## src/rtl/uart_rx_core_if.sv

```systemverilog
// Receiver-side bundle: serial line and frame options in, recovered word and strobes out.
// DATA_VALID is a one-cycle push strobe with no backpressure (no ready); P_DATA is valid with it and holds until the next good frame.
interface uart_rx_core_if #(
  parameter int WIDTH = 8
);
  logic             RX_IN;
  logic             PAR_EN;
  logic             PAR_TYP;
  logic [WIDTH-1:0] P_DATA;
  logic             DATA_VALID;
  logic             PAR_ERR;
  logic             STP_ERR;

  modport master (
    output RX_IN, PAR_EN, PAR_TYP,
    input  P_DATA, DATA_VALID, PAR_ERR, STP_ERR
  );

  modport slave (
    input  RX_IN, PAR_EN, PAR_TYP,
    output P_DATA, DATA_VALID, PAR_ERR, STP_ERR
  );
endinterface

```

## src/rtl/uart_rx_core.sv

```systemverilog
// UART receiver: oversampled at PRESCALE x bit rate, 2-of-3 mid-bit vote, LSB-first,
// optional even/odd parity, one stop bit, one-cycle result strobes.
module uart_rx_core #(
  parameter int WIDTH    = 8,
  parameter int PRESCALE = 8
) (
  input  logic           CLK,
  input  logic           RST,
  uart_rx_core_if.slave  bus,
  output logic [2:0]     dbg_state
);

  localparam int EW = (PRESCALE > 1) ? $clog2(PRESCALE) : 1;
  localparam int BW = $clog2(WIDTH + 1);

  localparam logic [EW-1:0] SMP0 = EW'(PRESCALE/2 - 1);
  localparam logic [EW-1:0] SMP1 = EW'(PRESCALE/2);
  localparam logic [EW-1:0] SMP2 = EW'(PRESCALE/2 + 1);
  localparam logic [EW-1:0] LAST = EW'(PRESCALE - 1);
  // Early stop decision; clamped so the smallest prescale still reaches it inside the bit.
  localparam logic [EW-1:0] STOP_AT =
    EW'((PRESCALE/2 + 2 > PRESCALE - 1) ? PRESCALE - 1 : PRESCALE/2 + 2);
  localparam logic [BW-1:0] LAST_BIT = BW'(WIDTH - 1);

  typedef enum logic [2:0] {
    IDLE   = 3'd0,
    START  = 3'd1,
    DATA   = 3'd2,
    PARITY = 3'd3,
    STOP   = 3'd4
  } state_t;

  state_t           state;
  logic             rx_meta, rx, rx_prev;
  logic [EW-1:0]    edge_cnt;
  logic [BW-1:0]    bit_cnt;
  logic [2:0]       smp;
  logic [WIDTH-1:0] shift_reg;
  logic             par_en_l, par_typ_l, par_bad;
  logic             smp2_now, maj;

  assign dbg_state = state;

  always_ff @(posedge CLK or negedge RST) begin
    if (!RST) begin
      rx_meta <= 1'b1;
      rx      <= 1'b1;
      rx_prev <= 1'b1;
    end else begin
      rx_meta <= bus.RX_IN;
      rx      <= rx_meta;
      rx_prev <= rx;
    end
  end

  always_ff @(posedge CLK or negedge RST) begin
    if (!RST) begin
      smp <= 3'b111;
    end else if (state != IDLE) begin
      if (edge_cnt == SMP0) smp[0] <= rx;
      if (edge_cnt == SMP1) smp[1] <= rx;
      if (edge_cnt == SMP2) smp[2] <= rx;
    end
  end

  // The third sample is bypassed from rx when the decision lands on its capture cycle.
  always_comb begin
    smp2_now = (edge_cnt == SMP2) ? rx : smp[2];
    maj      = (smp[0] & smp[1]) | (smp[0] & smp2_now) | (smp[1] & smp2_now);
  end

  always_ff @(posedge CLK or negedge RST) begin
    if (!RST) begin
      state          <= IDLE;
      edge_cnt       <= '0;
      bit_cnt        <= '0;
      shift_reg      <= '0;
      par_en_l       <= 1'b0;
      par_typ_l      <= 1'b0;
      par_bad        <= 1'b0;
      bus.P_DATA     <= '0;
      bus.DATA_VALID <= 1'b0;
      bus.PAR_ERR    <= 1'b0;
      bus.STP_ERR    <= 1'b0;
    end else begin
      bus.DATA_VALID <= 1'b0;
      bus.PAR_ERR    <= 1'b0;
      bus.STP_ERR    <= 1'b0;
      case (state)
        IDLE: begin
          edge_cnt <= '0;
          // The detect cycle counts as edge 0 of the start bit.
          if (!rx && rx_prev) begin
            state     <= START;
            edge_cnt  <= EW'(1);
            par_en_l  <= bus.PAR_EN;
            par_typ_l <= bus.PAR_TYP;
          end
        end
        START: begin
          edge_cnt <= edge_cnt + EW'(1);
          if (edge_cnt == LAST) begin
            edge_cnt <= '0;
            bit_cnt  <= '0;
            state    <= maj ? IDLE : DATA;
          end
        end
        DATA: begin
          edge_cnt <= edge_cnt + EW'(1);
          if (edge_cnt == LAST) begin
            edge_cnt  <= '0;
            shift_reg <= {maj, shift_reg[WIDTH-1:1]};
            bit_cnt   <= bit_cnt + BW'(1);
            if (bit_cnt == LAST_BIT) state <= par_en_l ? PARITY : STOP;
          end
        end
        PARITY: begin
          edge_cnt <= edge_cnt + EW'(1);
          if (edge_cnt == LAST) begin
            edge_cnt <= '0;
            par_bad  <= (maj != (^shift_reg ^ par_typ_l));
            state    <= STOP;
          end
        end
        STOP: begin
          edge_cnt <= edge_cnt + EW'(1);
          if (edge_cnt == STOP_AT) begin
            if (maj && !par_bad) begin
              bus.P_DATA     <= shift_reg;
              bus.DATA_VALID <= 1'b1;
            end
            bus.PAR_ERR <= par_bad;
            bus.STP_ERR <= ~maj;
            par_bad     <= 1'b0;
            edge_cnt    <= '0;
            state       <= IDLE;
          end
        end
        default: begin
          state    <= IDLE;
          edge_cnt <= '0;
        end
      endcase
    end
  end

endmodule

```

## src/flat_wrapper.sv

```systemverilog
// flat-port wrapper written by rule: the top's interface ports become plain ports
module uart_rx_core_flat 
#(
  parameter int WIDTH    = 8,
  parameter int PRESCALE = 8
)
  (CLK, RST, dbg_state, bus_RX_IN, bus_PAR_EN, bus_PAR_TYP, bus_P_DATA, bus_DATA_VALID, bus_PAR_ERR, bus_STP_ERR);
  uart_rx_core_if #(.WIDTH(WIDTH)) bus_i ();
  input  logic CLK;
  input  logic RST;
  output logic [2:0] dbg_state;
  input wire logic [$bits(bus_i.RX_IN)-1:0] bus_RX_IN;
  input wire logic [$bits(bus_i.PAR_EN)-1:0] bus_PAR_EN;
  input wire logic [$bits(bus_i.PAR_TYP)-1:0] bus_PAR_TYP;
  output wire logic [$bits(bus_i.P_DATA)-1:0] bus_P_DATA;
  output wire logic [$bits(bus_i.DATA_VALID)-1:0] bus_DATA_VALID;
  output wire logic [$bits(bus_i.PAR_ERR)-1:0] bus_PAR_ERR;
  output wire logic [$bits(bus_i.STP_ERR)-1:0] bus_STP_ERR;
  assign bus_i.RX_IN = bus_RX_IN;
  assign bus_i.PAR_EN = bus_PAR_EN;
  assign bus_i.PAR_TYP = bus_PAR_TYP;
  assign bus_P_DATA = bus_i.P_DATA;
  assign bus_DATA_VALID = bus_i.DATA_VALID;
  assign bus_PAR_ERR = bus_i.PAR_ERR;
  assign bus_STP_ERR = bus_i.STP_ERR;
  uart_rx_core #(.WIDTH(WIDTH), .PRESCALE(PRESCALE)) u_core (.CLK(CLK), .RST(RST), .bus(bus_i), .dbg_state(dbg_state));
endmodule
```

## config.mk

```make
export PLATFORM = ihp-sg13g2
export DESIGN_NAME = uart_rx_core_flat
export DESIGN_NICKNAME = d
export VERILOG_FILES = /design/src/rtl/uart_rx_core_if.sv /design/src/rtl/uart_rx_core.sv /design/src/flat_wrapper.sv
export SDC_FILE = /design/constraint.sdc
export NUM_CORES = 1
export LEC_CHECK = 0
export BUFFER_PORTS_ARGS = -buffer_cell sg13g2_buf_4
export CAP_MARGIN = 10
export CORE_UTILIZATION = 50
export CTS_CLUSTER_DIAMETER = 40
export CTS_CLUSTER_SIZE = 7
export DETAILED_ROUTE_END_ITERATION = 10
export GPL_TIMING_DRIVEN = 1
export HOLD_SLACK_MARGIN = 0.03
export MAX_ROUTING_LAYER = Metal4
export PLACE_DENSITY_LB_ADDON = 0.2
export SLEW_MARGIN = 20
export SYNTH_ARGS = -nofsm -noshare
export SYNTH_HDL_FRONTEND = slang
export SYNTH_SLANG_ARGS = --single-unit
```

## constraint.sdc

```tcl
create_clock -name CLK -period 1.66 [get_ports CLK]
set_input_delay 0.083 -clock CLK [delete_from_list [all_inputs] [get_ports CLK]]
set_output_delay 0.083 -clock CLK [all_outputs]
set_load 0.005 [all_outputs]
```

## ihp-sg13g2_excerpts/config.mk

```make
# From ihp-sg13g2/config.mk (excerpt)
# A value set with ?= is a default, which the design's own settings replace.
export DONT_USE_CELLS += \
sg13g2_lgcp_1 \
sg13g2_sighold \
sg13g2_slgcp_1 \
sg13g2_dfrbp_2
export MIN_ROUTING_LAYER    ?= Metal2
export MAX_ROUTING_LAYER    ?= Metal5
```

## ihp-sg13g2_excerpts/tech.lef

```lef
# From ihp-sg13g2/lef/sg13g2_tech.lef (excerpt)
LAYER Metal2
  TYPE ROUTING ;
  DIRECTION VERTICAL ;
  PITCH 0.48 ;
  WIDTH 0.20 ;
END Metal2
LAYER Metal3
  TYPE ROUTING ;
  DIRECTION HORIZONTAL ;
  PITCH 0.42 ;
  WIDTH 0.20 ;
END Metal3
LAYER Metal4
  TYPE ROUTING ;
  DIRECTION VERTICAL ;
  PITCH 0.48 ;
  WIDTH 0.20 ;
END Metal4
LAYER Metal5
  TYPE ROUTING ;
  DIRECTION HORIZONTAL ;
  PITCH 0.42 ;
  WIDTH 0.20 ;
END Metal5
# From ihp-sg13g2/lef/sg13g2_stdcell.lef (excerpt)
SITE CoreSite
  CLASS CORE ;
  SIZE 0.48 BY 3.78 ;
END CoreSite
```

## ihp-sg13g2_excerpts/setRC.tcl

```tcl
# From ihp-sg13g2/setRC.tcl (excerpt)
# Resistance in kohm and capacitance in pF, per um of wire. Final timing uses extracted values instead.
set_layer_rc -layer Metal2 -resistance 2.53519E-03 -capacitance 1.69121E-04
set_layer_rc -layer Metal3 -resistance 1.54329E-03 -capacitance 1.82832E-04
set_layer_rc -layer Metal4 -resistance 6.31424E-04 -capacitance 1.66454E-04
set_layer_rc -layer Metal5 -resistance 6.84051E-04 -capacitance 8.57431E-05
set_wire_rc -signal -resistance 2.07259E-03 -capacitance 1.73072E-04
set_wire_rc -clock -resistance 2.48603E-03 -capacitance 1.44812E-04
```

## ihp-sg13g2_excerpts/cells.lib

```liberty
/* Parts of the Liberty data used for synthesis and timing (excerpt, values as in the source). It
   holds, for a selection of cell families, the type with the most total area after synthesis of run
   1. It also covers part of the worst setup path after layout of run 1. Delay tables are given for
   some arcs of that path, cut to the rows and columns near its slews and loads. Other cells,
   attributes and tables are omitted. */
/* ihp-sg13g2/lib/sg13g2_stdcell_typ_1p20V_25C.lib */
library (sg13g2_stdcell_typ_1p20V_25C) {
  delay_model : table_lookup;
  capacitive_load_unit (1,pf);
  leakage_power_unit : "1pW";
  time_unit : "1ns";
  voltage_unit : "1V";
  nom_temperature : 25;
  nom_voltage : 1.2;
  operating_conditions (sg13g2_stdcell_typ_1p20V_25C) {
    process : 1;
    temperature : 25;
    voltage : 1.2;
  }
  lu_table_template (TIMING_DELAY_7x7ds1) {
    variable_1 : input_net_transition;
    variable_2 : total_output_net_capacitance;
  }
  cell (sg13g2_buf_2) {
    area : 9.072;
    pin (X) {
      direction : "output";
      function : "A";
      max_capacitance : 0.6;
      timing () {
        related_pin : "A";
        timing_sense : positive_unate;
        timing_type : combinational;
        cell_rise (TIMING_DELAY_7x7ds1) {
          index_1 ("0.0966, 0.174, 0.3294");
          index_2 ("0.001, 0.0468, 0.078");
          values ( \
            "0.0935084, 0.164723, 0.20844", \
            "0.117733, 0.190429, 0.234213", \
            "0.152792, 0.229717, 0.272788" \
          );
        }
      }
    }
    pin (A) {
      direction : "input";
      capacitance : 0.00261926;
    }
  }
  cell (sg13g2_dfrbpq_1) {
    area : 48.9888;
    cell_leakage_power : 510.516;
    pin (Q) {
      direction : "output";
      function : "IQ";
      max_capacitance : 0.3;
      timing () {
        related_pin : "CLK";
        timing_sense : non_unate;
        timing_type : rising_edge;
        cell_rise (TIMING_DELAY_7x7ds1) {
          index_1 ("0.0186, 0.0966");
          index_2 ("0.0234, 0.039, 0.0648");
          values ( \
            "0.221556, 0.264872, 0.336742", \
            "0.259702, 0.303134, 0.374646" \
          );
        }
      }
    }
    pin (CLK) {
      direction : "input";
      capacitance : 0.00276968;
    }
    pin (D) {
      direction : "input";
      capacitance : 0.00141962;
    }
    pin (RESET_B) {
      direction : "input";
      capacitance : 0.00508666;
    }
    ff (IQ,IQN) {
      clear : "RESET_B'";
      clocked_on : "CLK";
      next_state : "D";
    }
  }
  cell (sg13g2_mux2_1) {
    area : 18.144;
    cell_leakage_power : 246.339;
    pin (X) {
      direction : "output";
      function : "(!S*A0)+(S*A1)";
      max_capacitance : 0.3;
    }
    pin (A0) {
      direction : "input";
      capacitance : 0.00278055;
    }
    pin (A1) {
      direction : "input";
      capacitance : 0.00288461;
    }
    pin (S) {
      direction : "input";
      capacitance : 0.00505031;
    }
  }
  cell (sg13g2_nand3_1) {
    area : 9.072;
    pin (Y) {
      direction : "output";
      function : "!(A*B*C)";
      max_capacitance : 0.3;
      timing () {
        related_pin : "C";
        timing_sense : negative_unate;
        timing_type : combinational;
        cell_fall (TIMING_DELAY_7x7ds1) {
          index_1 ("0.0966, 0.174");
          index_2 ("0.001, 0.0234");
          values ( \
            "0.0828929, 0.223763", \
            "0.099889, 0.250183" \
          );
        }
      }
    }
    pin (A) {
      direction : "input";
      capacitance : 0.00287977;
    }
    pin (B) {
      direction : "input";
      capacitance : 0.00300949;
    }
    pin (C) {
      direction : "input";
      capacitance : 0.00297917;
    }
  }
  cell (sg13g2_nor2b_1) {
    area : 9.072;
    cell_leakage_power : 130.258;
    pin (Y) {
      direction : "output";
      function : "!(A+!B_N)";
      max_capacitance : 0.3;
      timing () {
        related_pin : "B_N";
        timing_sense : positive_unate;
        timing_type : combinational;
        cell_rise (TIMING_DELAY_7x7ds1) {
          index_1 ("0.0186, 0.0966, 0.174, 0.3294, 0.6408");
          index_2 ("0.001, 0.0234");
          values ( \
            "0.0718906, 0.203199", \
            "0.105429, 0.236985", \
            "0.126989, 0.258726", \
            "0.15766, 0.290193", \
            "0.199678, 0.335331" \
          );
        }
      }
    }
    pin (A) {
      direction : "input";
      capacitance : 0.00292348;
    }
    pin (B_N) {
      direction : "input";
      capacitance : 0.00226593;
    }
  }
  cell (sg13g2_o21ai_1) {
    area : 9.072;
    cell_leakage_power : 126.64;
    pin (Y) {
      direction : "output";
      function : "!((A1+A2)*B1)";
      max_capacitance : 0.3;
      timing () {
        related_pin : "A2";
        timing_sense : negative_unate;
        timing_type : combinational;
        cell_rise (TIMING_DELAY_7x7ds1) {
          index_1 ("0.0186, 0.0966");
          index_2 ("0.001, 0.0234");
          values ( \
            "0.0584838, 0.216364", \
            "0.0878974, 0.251992" \
          );
        }
      }
    }
    pin (A1) {
      direction : "input";
      capacitance : 0.00337155;
    }
    pin (A2) {
      direction : "input";
      capacitance : 0.0033406;
    }
    pin (B1) {
      direction : "input";
      capacitance : 0.00320963;
    }
  }
  cell (sg13g2_xnor2_1) {
    area : 14.5152;
    cell_leakage_power : 194.767;
    pin (Y) {
      direction : "output";
      function : "!(A^B)";
      max_capacitance : 0.3;
    }
    pin (A) {
      direction : "input";
      capacitance : 0.00562179;
    }
    pin (B) {
      direction : "input";
      capacitance : 0.00508831;
    }
  }
}
```

### Use of the excerpt's cells after synthesis of run 1

Instances and area:

| cell type | count | total area (µm²) |
|---|---|---|
| dfrbpq_1 | 38 | 1861.6 |
| mux2_1 | 20 | 362.9 |
| xnor2_1 | 9 | 130.6 |
| o21ai_1 | 10 | 90.7 |
| nor2b_1 | 7 | 63.5 |
| nand3_1 | 6 | 54.4 |
| buf_2 | 4 | 36.3 |
| types not in the excerpt (20) | 60 | 622.2 |
| all cells | 154 | 3222.3 |

### Slew, load and delay along the final worst setup path of run 1

With extracted wires. A load is pins plus wire; the timer also models wire resistance, so a delay can differ from the table's value at that load.

| launch | value |
|---|---|
| path type | reg-to-reg |
| clock arrival at the launching flip-flop | 0.2205 ns |

Arcs:

| cell type | arc | transitions | input wire delay (ns) | input transition (ns) | output load (pF) | cell delay (ns) |
|---|---|---|---|---|---|---|
| dfrbpq_1 | CLK->Q | rise->rise | 0.0000 | 0.0376 | 0.0366 | 0.2672 |
| nor2b_1 | B_N->Y | rise->rise | 0.0002 | 0.1533 | 0.0192 | 0.2282 |
| nor2b_1 | B_N->Y | rise->rise | 0.0001 | 0.1796 | 0.0131 | 0.1992 |
| and2_1 | B->X | rise->rise | 0.0001 | 0.1286 | 0.0281 | 0.1935 |
| buf_2 | A->X | rise->rise | 0.0004 | 0.1219 | 0.0460 | 0.1715 |
| nand3_1 | C->Y | rise->fall | 0.0002 | 0.1027 | 0.0041 | 0.1040 |
| o21ai_1 | A2->Y | fall->rise | 0.0000 | 0.0687 | 0.0064 | 0.1161 |

| end of the path | value |
|---|---|
| data arrival time | 1.5014 ns |
| data required time | 1.7482 ns |
| path slack | 0.2468 ns |

==> results, run 1 <==
- The starting utilization of the core area is 53.49%.
- The cell that appears most often on the critical path is sg13g2_nor2b_1.
- In the routed design, unresolved DRC markers number 0.
- The clock-pin transition on the worst setup and hold timing paths is 40 ps.
- For this run, the total global-route usage over all layers was measured as 7.180%.
- After detailed routing, the number of vias per cell comes to 6.110.
- After floorplanning, the core was divided into 20 placement rows.
- The area of the die is 0.01329 mm^2.
- The final antenna-violating net count is 0.
- IR analysis of the VDD net gives a maximum drop of 0.005299 V.
- By area the synthesized netlist is led by sg13g2_dfrbpq_1 58%, sg13g2_mux2_1 11%, sg13g2_xnor2_1 4.1%, sg13g2_o21ai_1 2.8%, sg13g2_nor2b_1 2.0%.
- The cell count of the worst reg-to-reg path is 6.
- Clock latency on the worst-skew pair, taken at its later pin, is 220 ps.
- TritonCTS built the clock tree.
- The number of antenna violations at the first check in global routing is 0.
- The post-route clock skew is 4.700 ps.
- The total area inside the core boundary comes to 0.006024 mm^2.
- The static leakage is 0.1705 uW.
- The via count of the first global-routing pass is 1227.
- In this run, post-CTS repair resized a total of 0 instances.
- The number of pins exceeding their max-slew limit in the final report came to 0.
- The number of warnings printed during yosys synthesis is 1.
- For this design, the sink count on the clock tree is 38.
- The total length of routed wires is 4.517 mm.
- The cell count after synthesis is 154.
- Of all nets on the critical path, the largest fanout is 8.
- The total of endpoints with negative setup slack in the final report is 0.
- In this run the critical register-to-register path is captured at u_core.bit_cnt[2].
- The chip height is 115.3 um.
- Walking the worst path, the cells encountered are nor2b_1 > nor2b_1 > and2_1 > buf_2 > nand3_1 > o21ai_1.
- The overall overflow remaining after global route is 0.
- Entering global routing, the biggest net connects 9 pins.
- TritonCTS created 9 clock buffers.
- Ranked by instance count, the synthesized netlist is headed by 38 x sg13g2_dfrbpq_1, 20 x sg13g2_mux2_1, 10 x sg13g2_o21ai_1, 9 x sg13g2_xnor2_1.
- The count of unique library cells instantiated by Yosys is 27.
- The required arrival time at the worst endpoint is 1750 ps.
- The power density over the cells is 648.5 mW/mm^2.
- The I/O pin count is 19.
- In this run the worst hold path is classified as input port to asynchronous set/reset pin.
- Cells fill 60.81% of the core in the end.
- In the detailed route, the total length drawn on Metal4 is 133 um.
- The pre-antenna-repair detailed-routing pass consisted of 4 iterations.
- The H-tree depth is 3.
- Among all flip-flop cells after synthesis, the most frequent one is sg13g2_dfrbpq_1.
- The family of cells with the greatest summed delay on the critical path is simple AND/OR/NAND/NOR gates.
- Summed over its instances, the top area cell type makes up 57.77% of the synthesized netlist area.
- The total of hold buffers inserted after clock tree synthesis is 1.
- The synthesized flop and latch total is 38.
- The sequential element share of the synthesized area is 57.77%.
- The die boundary width is 115.3 um.
- The stage delay of the slowest cell on the critical path is 270 ps.
- The startpoint-to-endpoint class of the critical path is register to register.
- After synthesis the cells add up to 0.003222 mm^2.
- The detailed router put a total of 2.485 mm of wire on Metal2.
- The mean instance size in the synthesized netlist is 20.92 um^2.
- The net count after synthesis is 159.
- In the detailed route, the total length drawn on Metal3 is 1.899 mm.
- Final hold analysis gives a worst-case slack of 58.87 ps.
- The setup check on the worst reg-to-reg path leaves a slack of 250 ps.
- The worst setup path is launched from a register.
- The net count of the finished layout is 196.
- The number of setup buffers added after CTS is 0.
- The average wire per cell in the routed design is 23.65 um.
- For the final routed database, the setup TNS stands at 0 ps.
- The highest layer used for signal routing is Metal4.
- The number of max-cap violations is 0.
- The maximum clock path buffer count is 2.
- The max-fanout violation count is 0.
- Of the cells placed in the final design, the portion with a size suffix greater than 1 is 17.80%.
- The worst pin sits at a relative slew slack of 90.89%.
- The worst path uses 85.14% of the clock period.
- The count of final hold-check violations was 0.
- The wire length of the first global-routing pass is 7.596 mm.
- The routed layout has 1167 vias.
- The startpoint identified for the worst register-to-register timing path is u_core.dbg_state[1].
- The count of port buffers added during placement is 18.
- The flow ran to the end, and the final reports show no timing, DRC or antenna violations.
- The category of the worst setup path capture point is a register.
- Based on the critical path, the design can be clocked at up to 707.6 MHz.
- During tapcell insertion the tool placed 0 well taps.
- The synthesized design spends more area on one cell type than any other, namely sg13g2_dfrbpq_1.
- The worst path in the final design needs a cycle of 1413 ps, including I/O delays and setup.
- The global placer's final weighted congestion is 0.5735.
- The DRC violation total after the first TritonRoute iteration is 90.
- The clock tree root buffer cell is sg13g2_buf_4.
- At the pin with the least slew margin, the transition time is 228.4 ps.
- The standard cell with the maximum stage delay on the critical path is sg13g2_dfrbpq_1.
- Setup repair after global routing left no endpoint under its margin.
- The number of antenna cells inserted is 0.
- Summed over all nets, the half-perimeter wirelength after detailed placement is 3.493 mm.
- The arrival time at the worst endpoint is 1500 ps.
- Relative to the synthesized area, the layout overhead comes to 13.68%.
- Together, buffers and inverters on the worst path number 1.
- The most instantiated library cell after synthesis is sg13g2_dfrbpq_1.
[routing by layer]
metal / track usage (%) / up-vias
Metal4: 0 / 0
Metal1: - / 634
Metal5: - / -
Metal3: 7.964 / 25
Metal2: 13.31 / 508
[cells in the final DEF, fill, tap and decap left out, drive strengths merged]
| cell | synthesis | final |
|---|---|---|
| buf | 6 | 39 |
| dfrbpq | 38 | 38 |
| mux2 | 22 | 22 |
| o21ai | 10 | 10 |
| nor2 | 10 | 10 |
| xnor2 | 9 | 9 |
| inv | 5 | 7 |
| nor2b | 7 | 7 |
| nand3 | 6 | 6 |
| nor3 | 6 | 6 |
| nand2 | 5 | 5 |
| nand2b | 5 | 5 |
| nand3b | 4 | 4 |
| a21oi | 4 | 4 |
| or2 | 3 | 3 |
| a22oi | 3 | 3 |
| or3 | 2 | 2 |
| and3 | 2 | 2 |
| xor2 | 2 | 2 |
| a21o | 2 | 2 |
| dlygate4sd3 | 0 | 2 |
| nand4 | 1 | 1 |
| and2 | 1 | 1 |
| nor4 | 1 | 1 |
[cell type report]
class	instances	area, um^2
Clock inverter	2	10.89
Fill cell	302	2361
Inverter	5	27.22
Sequential cell	38	1862
Multi-Input combinational cell	105	1250
Timing Repair Buffer	32	382.8
Clock buffer	9	130.6
[where the power goes]
part	switching, uW	internal [uW]
combinational	245	263
sequential	76.3	1400
clock	193	202
[worst max-delay path by stage]
stage                     cells after the start                    to           startpoint  slack, ps
after floorplan                               8  u_core.bus.P_DATA[0]   u_core.edge_cnt[1]        500
after global placement                        6     u_core.bit_cnt[2]  u_core.dbg_state[1]        330
after detailed placement                      6     u_core.bit_cnt[2]  u_core.dbg_state[1]        290
after CTS                                     6     u_core.bit_cnt[2]  u_core.dbg_state[1]        260
after global routing                          6     u_core.bit_cnt[2]  u_core.dbg_state[1]        170
final                                         6     u_core.bit_cnt[2]  u_core.dbg_state[1]        250
[through the flow]
stage | total power [uW] | area (um^2) | worst slack (ps) | instances
5_1_grt | 2490 | 3663 | 166.8 | 191
2_1_floorplan | 1868 | 3222 | 500.5 | 154
3_3_place_gp | 1971 | 3489 | 329.4 | 178
3_5_place_dp | 1991 | 3489 | 286.7 | 178
6_report | 2376 | 3663 | 246.8 | 191
4_1_cts | 2385 | 3647 | 262.8 | 190
[logic make-up (layout without fill, tap and decap cells)]
| group | count (synthesis) | count (layout) | share of synthesized area [%] |
|---|---|---|---|
| AO/OA/AOI/OAI | 19 | 19 | 5.909 |
| XOR/XNOR | 11 | 11 | 4.955 |
| buffers and inverters | 11 | 48 | 3.435 |
| flip-flops | 38 | 38 | 57.77 |
| multiplexers | 22 | 22 | 12.50 |
| AND/OR/NAND/NOR | 53 | 53 | 15.43 |
Power figures use the tool's default switching activity.
==> run 2, diff against run 1 <==
CORE_MARGIN = 25   (was not set)
==> run 2 against run 1 <==
  * Critical path depth decreased by 1
  * Wire length decreased by 1.0%
  * Global-route usage decreased by 1.8 points
  * Clock power increased by 2%
  * Critical endpoint is now u_core.shift_reg[3]
==> results, run 2 (same netlist as run 1, synthesis figures left out) <==
- In the final layout, the share of cells above drive strength 1 is 17.89%.
- The most numerous cell on the critical path is sg13g2_nor2b_1.
- For this design the top-level I/O count stands at 19.
- The flow ran to the end, and the final reports show no timing, DRC or antenna violations.
- Summed over all layers, the global routing overflow is 0.
- The final design instance area without fill is 0.003647 mm^2.
- After detailed routing, the number of remaining DRC violations is 0.
- The final core utilization is 60.54%.
- Global routing used 5.353% of the available tracks.
- The DRC violation total after the first TritonRoute iteration is 76.
- The largest net degree at the start of global routing is 9.
- The transition time at the pin with the least slew margin is 240.0 ps.
- The core region area is 0.006024 mm^2.
- Summed over all nets, the half-perimeter wirelength after detailed placement is 3.375 mm.
- In the layout the commonest cells are 38 x sg13g2_dfrbpq_1, 27 x sg13g2_buf_4, 20 x sg13g2_mux2_1, 11 x sg13g2_buf_1, 10 x sg13g2_o21ai_1.
- The required arrival time at the worst endpoint is 1760 ps.
- The flow inserted 0 tap cells.
- The worst setup path is launched from a register.
- The longest clock path from root to sink contains 2 buffers.
- The maximum clock rate is 704.0 MHz.
- The pre-antenna-repair detailed-routing pass consisted of 4 iterations.
- The Metal4 layer wire length in the routed design is 78 um.
- The largest individual stage delay along the critical path comes from the cell sg13g2_dfrbpq_1.
- Across the VDD grid, the largest voltage drop is 0.004438 V.
- The count of port buffers added during placement is 18.
- The most common library cell in the layout ignoring fill and taps is sg13g2_dfrbpq_1.
- The arrival time at the worst endpoint is 1530 ps.
- The count of final hold-check violations is 0.
- For this design the static power due to leakage is 0.1697 uW.
- The floorplan step defined a die boundary enclosing 0.01697 mm^2.
- The family of cells with the greatest summed delay on the critical path is simple AND/OR/NAND/NOR gates.
- For the final database, setup skew stands at 8.462 ps.
- Summing over every cut layer, the via total after detailed routing is 1183.
- Headroom to the max-slew limit came out at 90.43%.
- The via density per instance is 6.226.
- The wire length on Metal3 is 1.999 mm.
- The max-fanout violation count was 0.
- Clock latency on the worst-skew pair, taken at its later pin, is 220 ps.
- The clock tree from TritonCTS is done.
- The congestion estimate from routability-driven global placement came to 0.5521.
- In this run the register-to-register setup slack is 240 ps.
- The worst setup slack after layout is 239.6 ps.
- For the final routed database, the setup TNS stands at 0 ps.
- In this run the remaining antenna-violating nets after routing total 0.
- The number of antenna cells inserted is 0.
- OpenSTA, run right after detailed placement, puts the worst setup slack at 250.7 ps.
- The power density over the cells is 652.5 mW/mm^2.
- The via count of the first global-routing pass is 1252.
- After layout, the worst path uses 85.57% of the clock period.
- For this run, the slowest stage of the critical path takes 270 ps.
- The startpoint-to-endpoint class of the critical path is register to register.
- The number of max-cap violations is 0.
- The wire length of the first global-routing pass is 7.444 mm.
- Summed over all layers, the routed wires come to 4.470 mm.
- In this run the worst hold path is classified as input port to register.
- The area growth from synthesis to final layout is 13.18%.
- The count of buffer and inverter cells on the critical path is 1.
- The total cell area at the placement stage is 0.003489 mm^2.
- The number of nets at the end of the flow is 195.
- The clock period could shrink to 1420 ps.
- The number of pins exceeding their max-slew limit in the final report came to 0.
- The number of antenna violations at the first check in global routing was 0.
- Once the floorplan was initialized, standard cells occupied 53.49% of the core.
- The total of endpoints with negative setup slack in the final report is 0.
- The average wire per cell in the routed design is 23.53 um.
- After filler insertion, the fill cell instance count of the layout stands at 306.
- Traced cell by cell, the critical path runs through nor2b_1 > nor2b_1 > and2_1 > buf_1 > mux2_1.
- Post-CTS repair changed the size of 0 cells.
- The number of placement rows is 20.
- The total CTS buffers is 9.
- In this run the horizontal extent of the chip is 130.3 um.
- The worst setup path is captured at a register.
- The clock tree root buffer cell is sg13g2_buf_4.
- Measured along the y axis, the die boundary spans 130.3 um.
- Of all nets on the critical path, the largest fanout is 8.
- The clock-pin transition on the worst setup and hold timing paths is 40 ps.
- The H-tree depth is 3.
- Counting every sink on the clock net gives 38.
- Setup repair after global routing left no endpoint under its margin.
- The routed length on Metal2 is 2.392 mm.
- The power after layout is 2380 uW.
==> run 2: per-layer routing <==
layer	up-vias	track usage, %	part of all wire [%]
Metal4	0	0	1.7
Metal5	-	-	0
Metal1	635	-	-
Metal2	533	9.797	54
Metal3	15	6.061	45
==> run 2: report_power, final <==
part	internal (uW)	switching (uW)
Sequential	1400	78.6
Clock	202	199
Combinational	262	241
==> run 2: path summary, 6_finish.rpt <==
kind	from	end	cells past startpoint
worst max register to register	u_core.dbg_state[1]	u_core.shift_reg[3]	5
worst min register to register	u_core.rx_meta	u_core.rx	0
worst min-delay path	bus_PAR_TYP	u_core.par_typ_l	2
max in group asynchronous	RST	u_core.shift_reg[1]	3
worst max-delay path	u_core.dbg_state[1]	u_core.shift_reg[3]	5
min in group asynchronous	RST	u_core.edge_cnt[0]	1
==> run 2: final cells by class <==
cell class	instances	area [um^2]	area share, %
sequential	38	1862	51.04
multi-input combinational	105	1250	34.28
timing repair buffer	31	366.5	10.05
clock buffer	9	130.6	3.582
inverter	5	27.22	0.7463
clock inverter	2	10.89	0.2985
==> run 2: what timing repair did <==
action	CTS	global route
endpoints found under the setup margin	0	0
setup buffers	0	0
endpoints found under the hold margin	1	0
hold buffers	1	0
==> run 2: per-stage QoR <==
step,hold WS [ps],instances
after detailed placement,184.2,178
after floorplan,133.8,154
after global placement,185.5,178
final,56.84,190
after CTS,44.05,190
after global routing,34.11,190
==> run 3, diff against run 2 <==
ABC_AREA = 1   (was not set)
==> run 3 against run 2 <==
  * Count of clock-buffer cells in the layout is the same
  * Largest cell class unchanged
  * Combinational power grew 5.8%
  * Wire length grew 7.7%
  * Synthesized cell count grew 21%
  * Register-to-register slack gained 240 ps
  * Worst hold slack lost 0.59 ps
  * Via count grew 10%
  * Sequential power grew 7%
  * Core utilization grew 0.19 points
  * Clock skew shrank 4.2 ps
  * Clock power shrank 2%
==> results, run 3 <==
- The run finished with clean final reports.
- The commonest cells after synthesis are 38 x sg13g2_dfrbpq_1, 35 x sg13g2_nand2_1, 25 x sg13g2_inv_1, 25 x sg13g2_o21ai_1, 12 x sg13g2_nor2_1.
- The number of antenna cells inserted is 0.
- The number of resized instances in the post-cts repair step is 0.
- The clock tree root buffer cell is sg13g2_buf_4.
- The largest net degree at the start of global routing is 9.
- The number of pins exceeding their max-slew limit in the final report came to 0.
- Using the TritonRoute via totals, the vias-per-cell ratio works out to 5.791.
- In this run the cell area of the synthesized design comes to 0.003159 mm^2.
- By area the synthesized netlist is led by sg13g2_dfrbpq_1 59%, sg13g2_nand2_1 8.0%, sg13g2_o21ai_1 7.2%, sg13g2_inv_1 4.3%, sg13g2_nand3_1 2.9%.
- The global placer's final weighted congestion is 0.5577.
- The routed length on Metal2 is 2.680 mm.
- The top cell type by area accounts for 58.93% of the synthesized area.
- sg13g2_dfrbpq_1 is the most common cell in the netlist.
- Data on the critical path arrives at its endpoint at 1290 ps.
- The synthesized flop and latch total is 38.
- Measured against its own limit, the worst slew margin works out to 89.43%.
- After technology mapping, the gate count stands at 187.
- Setup repair after global routing left no endpoint under its margin.
- After floorplanning, the core was divided into 20 placement rows.
- Summed over all failing endpoints, the final setup total negative slack is 0 ps.
- The count of final hold-check violations is 0.
- The average wire per cell in the routed design is 21.39 um.
- The post-route clock skew is 4.220 ps.
- The HPWL after detailed placement is 3.838 mm.
- The final design instance area without fill is 0.003614 mm^2.
- The combinational cell fraction of total power is 21.2%.
- The class of the worst hold path is input port to asynchronous set/reset pin.
- After detailed routing, the number of remaining DRC violations is 0.
- Counting every net in the synthesized netlist gives 192.
- The I/O pin count is 19.
- The count of unique library cells instantiated by Yosys is 23.
- The vias after detailed routing is 1303.
- The well-tap cell count is 0.
- The total of hold buffers inserted after clock tree synthesis is 2.
- In the final layout, the share of cells above drive strength 1 is 16.44%.
- The cell count after placement is 212.
- The later-pin clock latency in the skew report is 220 ps.
- Net switching is 23.63% of the power.
- For this block, the initial DRC count from the detailed router was 78.
- Once layout is complete, the cells apart from fillers number 225.
- The clock network power share is 15.7%.
- The overall overflow remaining after global route is 0.
- The part of the cycle the worst path needs is 71.41%.
- The internal portion of the total power is 1913 uW.
- The library cell occupying the most area in the post-synthesis netlist is sg13g2_dfrbpq_1.
- The most used flip-flop cell after synthesis is sg13g2_dfrbpq_1.
- The number of warnings printed during yosys synthesis is 1.
- The area growth from synthesis to final layout is 14.42%.
- Wire segments on Metal3 add up to 2.076 mm in the final route.
- Leaving out fill and tap cells, the most frequent cells in the layout are 38 x sg13g2_dfrbpq_1, 35 x sg13g2_nand2_1, 27 x sg13g2_inv_1, 27 x sg13g2_buf_4, 25 x sg13g2_o21ai_1.
- Buffers added to address setup during post-CTS repair amount to 0.
- The category of the worst setup path capture point is a register.
- The mean instance size in the synthesized netlist is 16.89 um^2.
- For this block, the routed nets add up to 4.812 mm of wire.
- The max-fanout violation count is 0.
- TritonCTS built the clock tree.
- Max-cap violations in this run came to 0.
- The total of endpoints with negative setup slack in the final report is 0.
- The sequential element share of the synthesized area is 58.93%.
- CTS saw 38 sinks.
- The startpoint-to-endpoint class of the critical path is register to register.
- The total global routing track utilization is 6.070%.
- The number of antenna violations at the first check in global routing came to 0.
- For this design the ratio of total power to cell area is 693.1 mW/mm^2.
- The routed design could run at a clock period as short as 1185 ps.
- The H-tree depth is 3.
- The final layout contains 230 nets.
- The core region area is 0.005951 mm^2.
- The total CTS buffers is 9.
- The type of origin of the critical path is a register.
- The total cell area at the placement stage is 0.003440 mm^2.
- The switching power is 592.0 uW.
- The most common library cell in the layout ignoring fill and taps is sg13g2_dfrbpq_1.
- The count of port buffers added during placement is 18.
- The maximum clock rate is 843.6 MHz.
- Wire segments on Metal4 add up to 55 um in the final route.
- The required arrival time at the worst endpoint is 1760 ps.
- The starting utilization of the core area is 53.08%.
- The wire length of the first global-routing pass is 7.869 mm.
- The area of the die is 0.01677 mm^2.
- The first detailed-routing pass ran for 4 iterations.
- Clock-pin slew was measured on the worst setup and hold paths at 40 ps.
- The static leakage is 0.1630 uW.
- VDD sags by at most 0.005068 V.
- The die is 129.5 um wide.
- From bottom edge to top edge, the die measures 129.5 um.
- No sink is reached through more buffers than the 2 on the longest clock path.
- The via count of the first global-routing pass is 1327.
- The transition time at the pin with the least slew margin is 265.0 ps.
- Sequential cells account for 63.0% of the total power.
- Once detail routing completed, the nets flagged for antenna violations numbered 0.
- Along the worst path, the maximum fanout reaches 7.
-- run 3: cell types whose count changed after synthesis, moves of 4 or more --
cell            delta
sg13g2_a21oi_1     +5
sg13g2_inv_1      +20
sg13g2_nand2_1    +30
sg13g2_xnor2_1     -4
sg13g2_nor2b_1     -5
sg13g2_buf_2       -4
sg13g2_nor3_1      -4
sg13g2_mux2_1     -19
sg13g2_nand3_1     +4
sg13g2_o21ai_1    +15
sg13g2_nor2_1      +5
-- run 3: stage by stage --
step / total power [uW] / hold slack [ps] / setup slack [ps] / utilization, %
after global routing: 2640 / 40.32 / 321.0 / 60.73
final: 2505 / 56.25 / 474.6 / 60.73
after floorplan: 1953 / 133.8 / 674.9 / -
after global placement: 2085 / 184.3 / 533.6 / 57.80
after CTS: 2516 / 53.33 / 484.4 / 60.73
after detailed placement: 2118 / 186.0 / 486.3 / 57.80
-- run 3: per-layer routing --
layer / GRT usage [%] / vias to the layer above / part of all wire [%]
Metal3: 6.649 / 20 / 43
Metal1: - / 708 / -
Metal5: - / - / 0
Metal2: 11.39 / 575 / 56
Metal4: 0 / 0 / 1.1
-- run 3: kinds of logic (layout without fill, tap and decap cells) --
group | after synthesis | count (layout) | synth area share [%]
flops | 38 | 38 | 58.93
simple gates | 75 | 75 | 19.47
compound gates | 35 | 35 | 10.16
buf+inv | 29 | 67 | 6.376
mux | 3 | 3 | 1.838
xor+xnor | 7 | 7 | 3.217
-- run 3: worst paths after layout --
kind,from,end,slack (ps),depth (start not counted)
worst max-delay path,u_core.edge_cnt[2],u_core.bus.P_DATA[7],470,8
worst min-delay path,RST,u_core.shift_reg[1],60,1
worst max register to register,u_core.edge_cnt[2],u_core.bus.P_DATA[7],470,8
worst min register to register,u_core.rx_meta,u_core.rx,200,0
max in group asynchronous,RST,u_core.bit_cnt[2],1150,3
min in group CLK,bus_PAR_TYP,u_core.par_typ_l,60,2
-- run 3: cell type report --
class / count / area [um^2]
Clock buffer: 9 / 130.6
Clock inverter: 2 / 10.89
Multi-Input combinational cell: 120 / 1096
Timing Repair Buffer: 29 / 361.1
Fill cell: 323 / 2337
Sequential cell: 38 / 1862
Inverter: 27 / 154.2
-- run 3: power by group through the flow --
stage	clock network, uW	logic (uW)	registers, uW
floorplan	0	386	1570
global placement	0	501	1580
detailed placement	0	522	1600
CTS	405	531	1580
global route	442	604	1590
finish	394	532	1580
-- run 3: critical path, stage by stage, from the launching register on --
cell and delay, ps:
sg13g2_dfrbpq_1 220, sg13g2_nand3_1 120, sg13g2_o21ai_1 140, sg13g2_o21ai_1 90, sg13g2_nand2_2 80, sg13g2_inv_4 40, sg13g2_nand2_2 40, sg13g2_buf_1 140
sg13g2_mux2_2 200
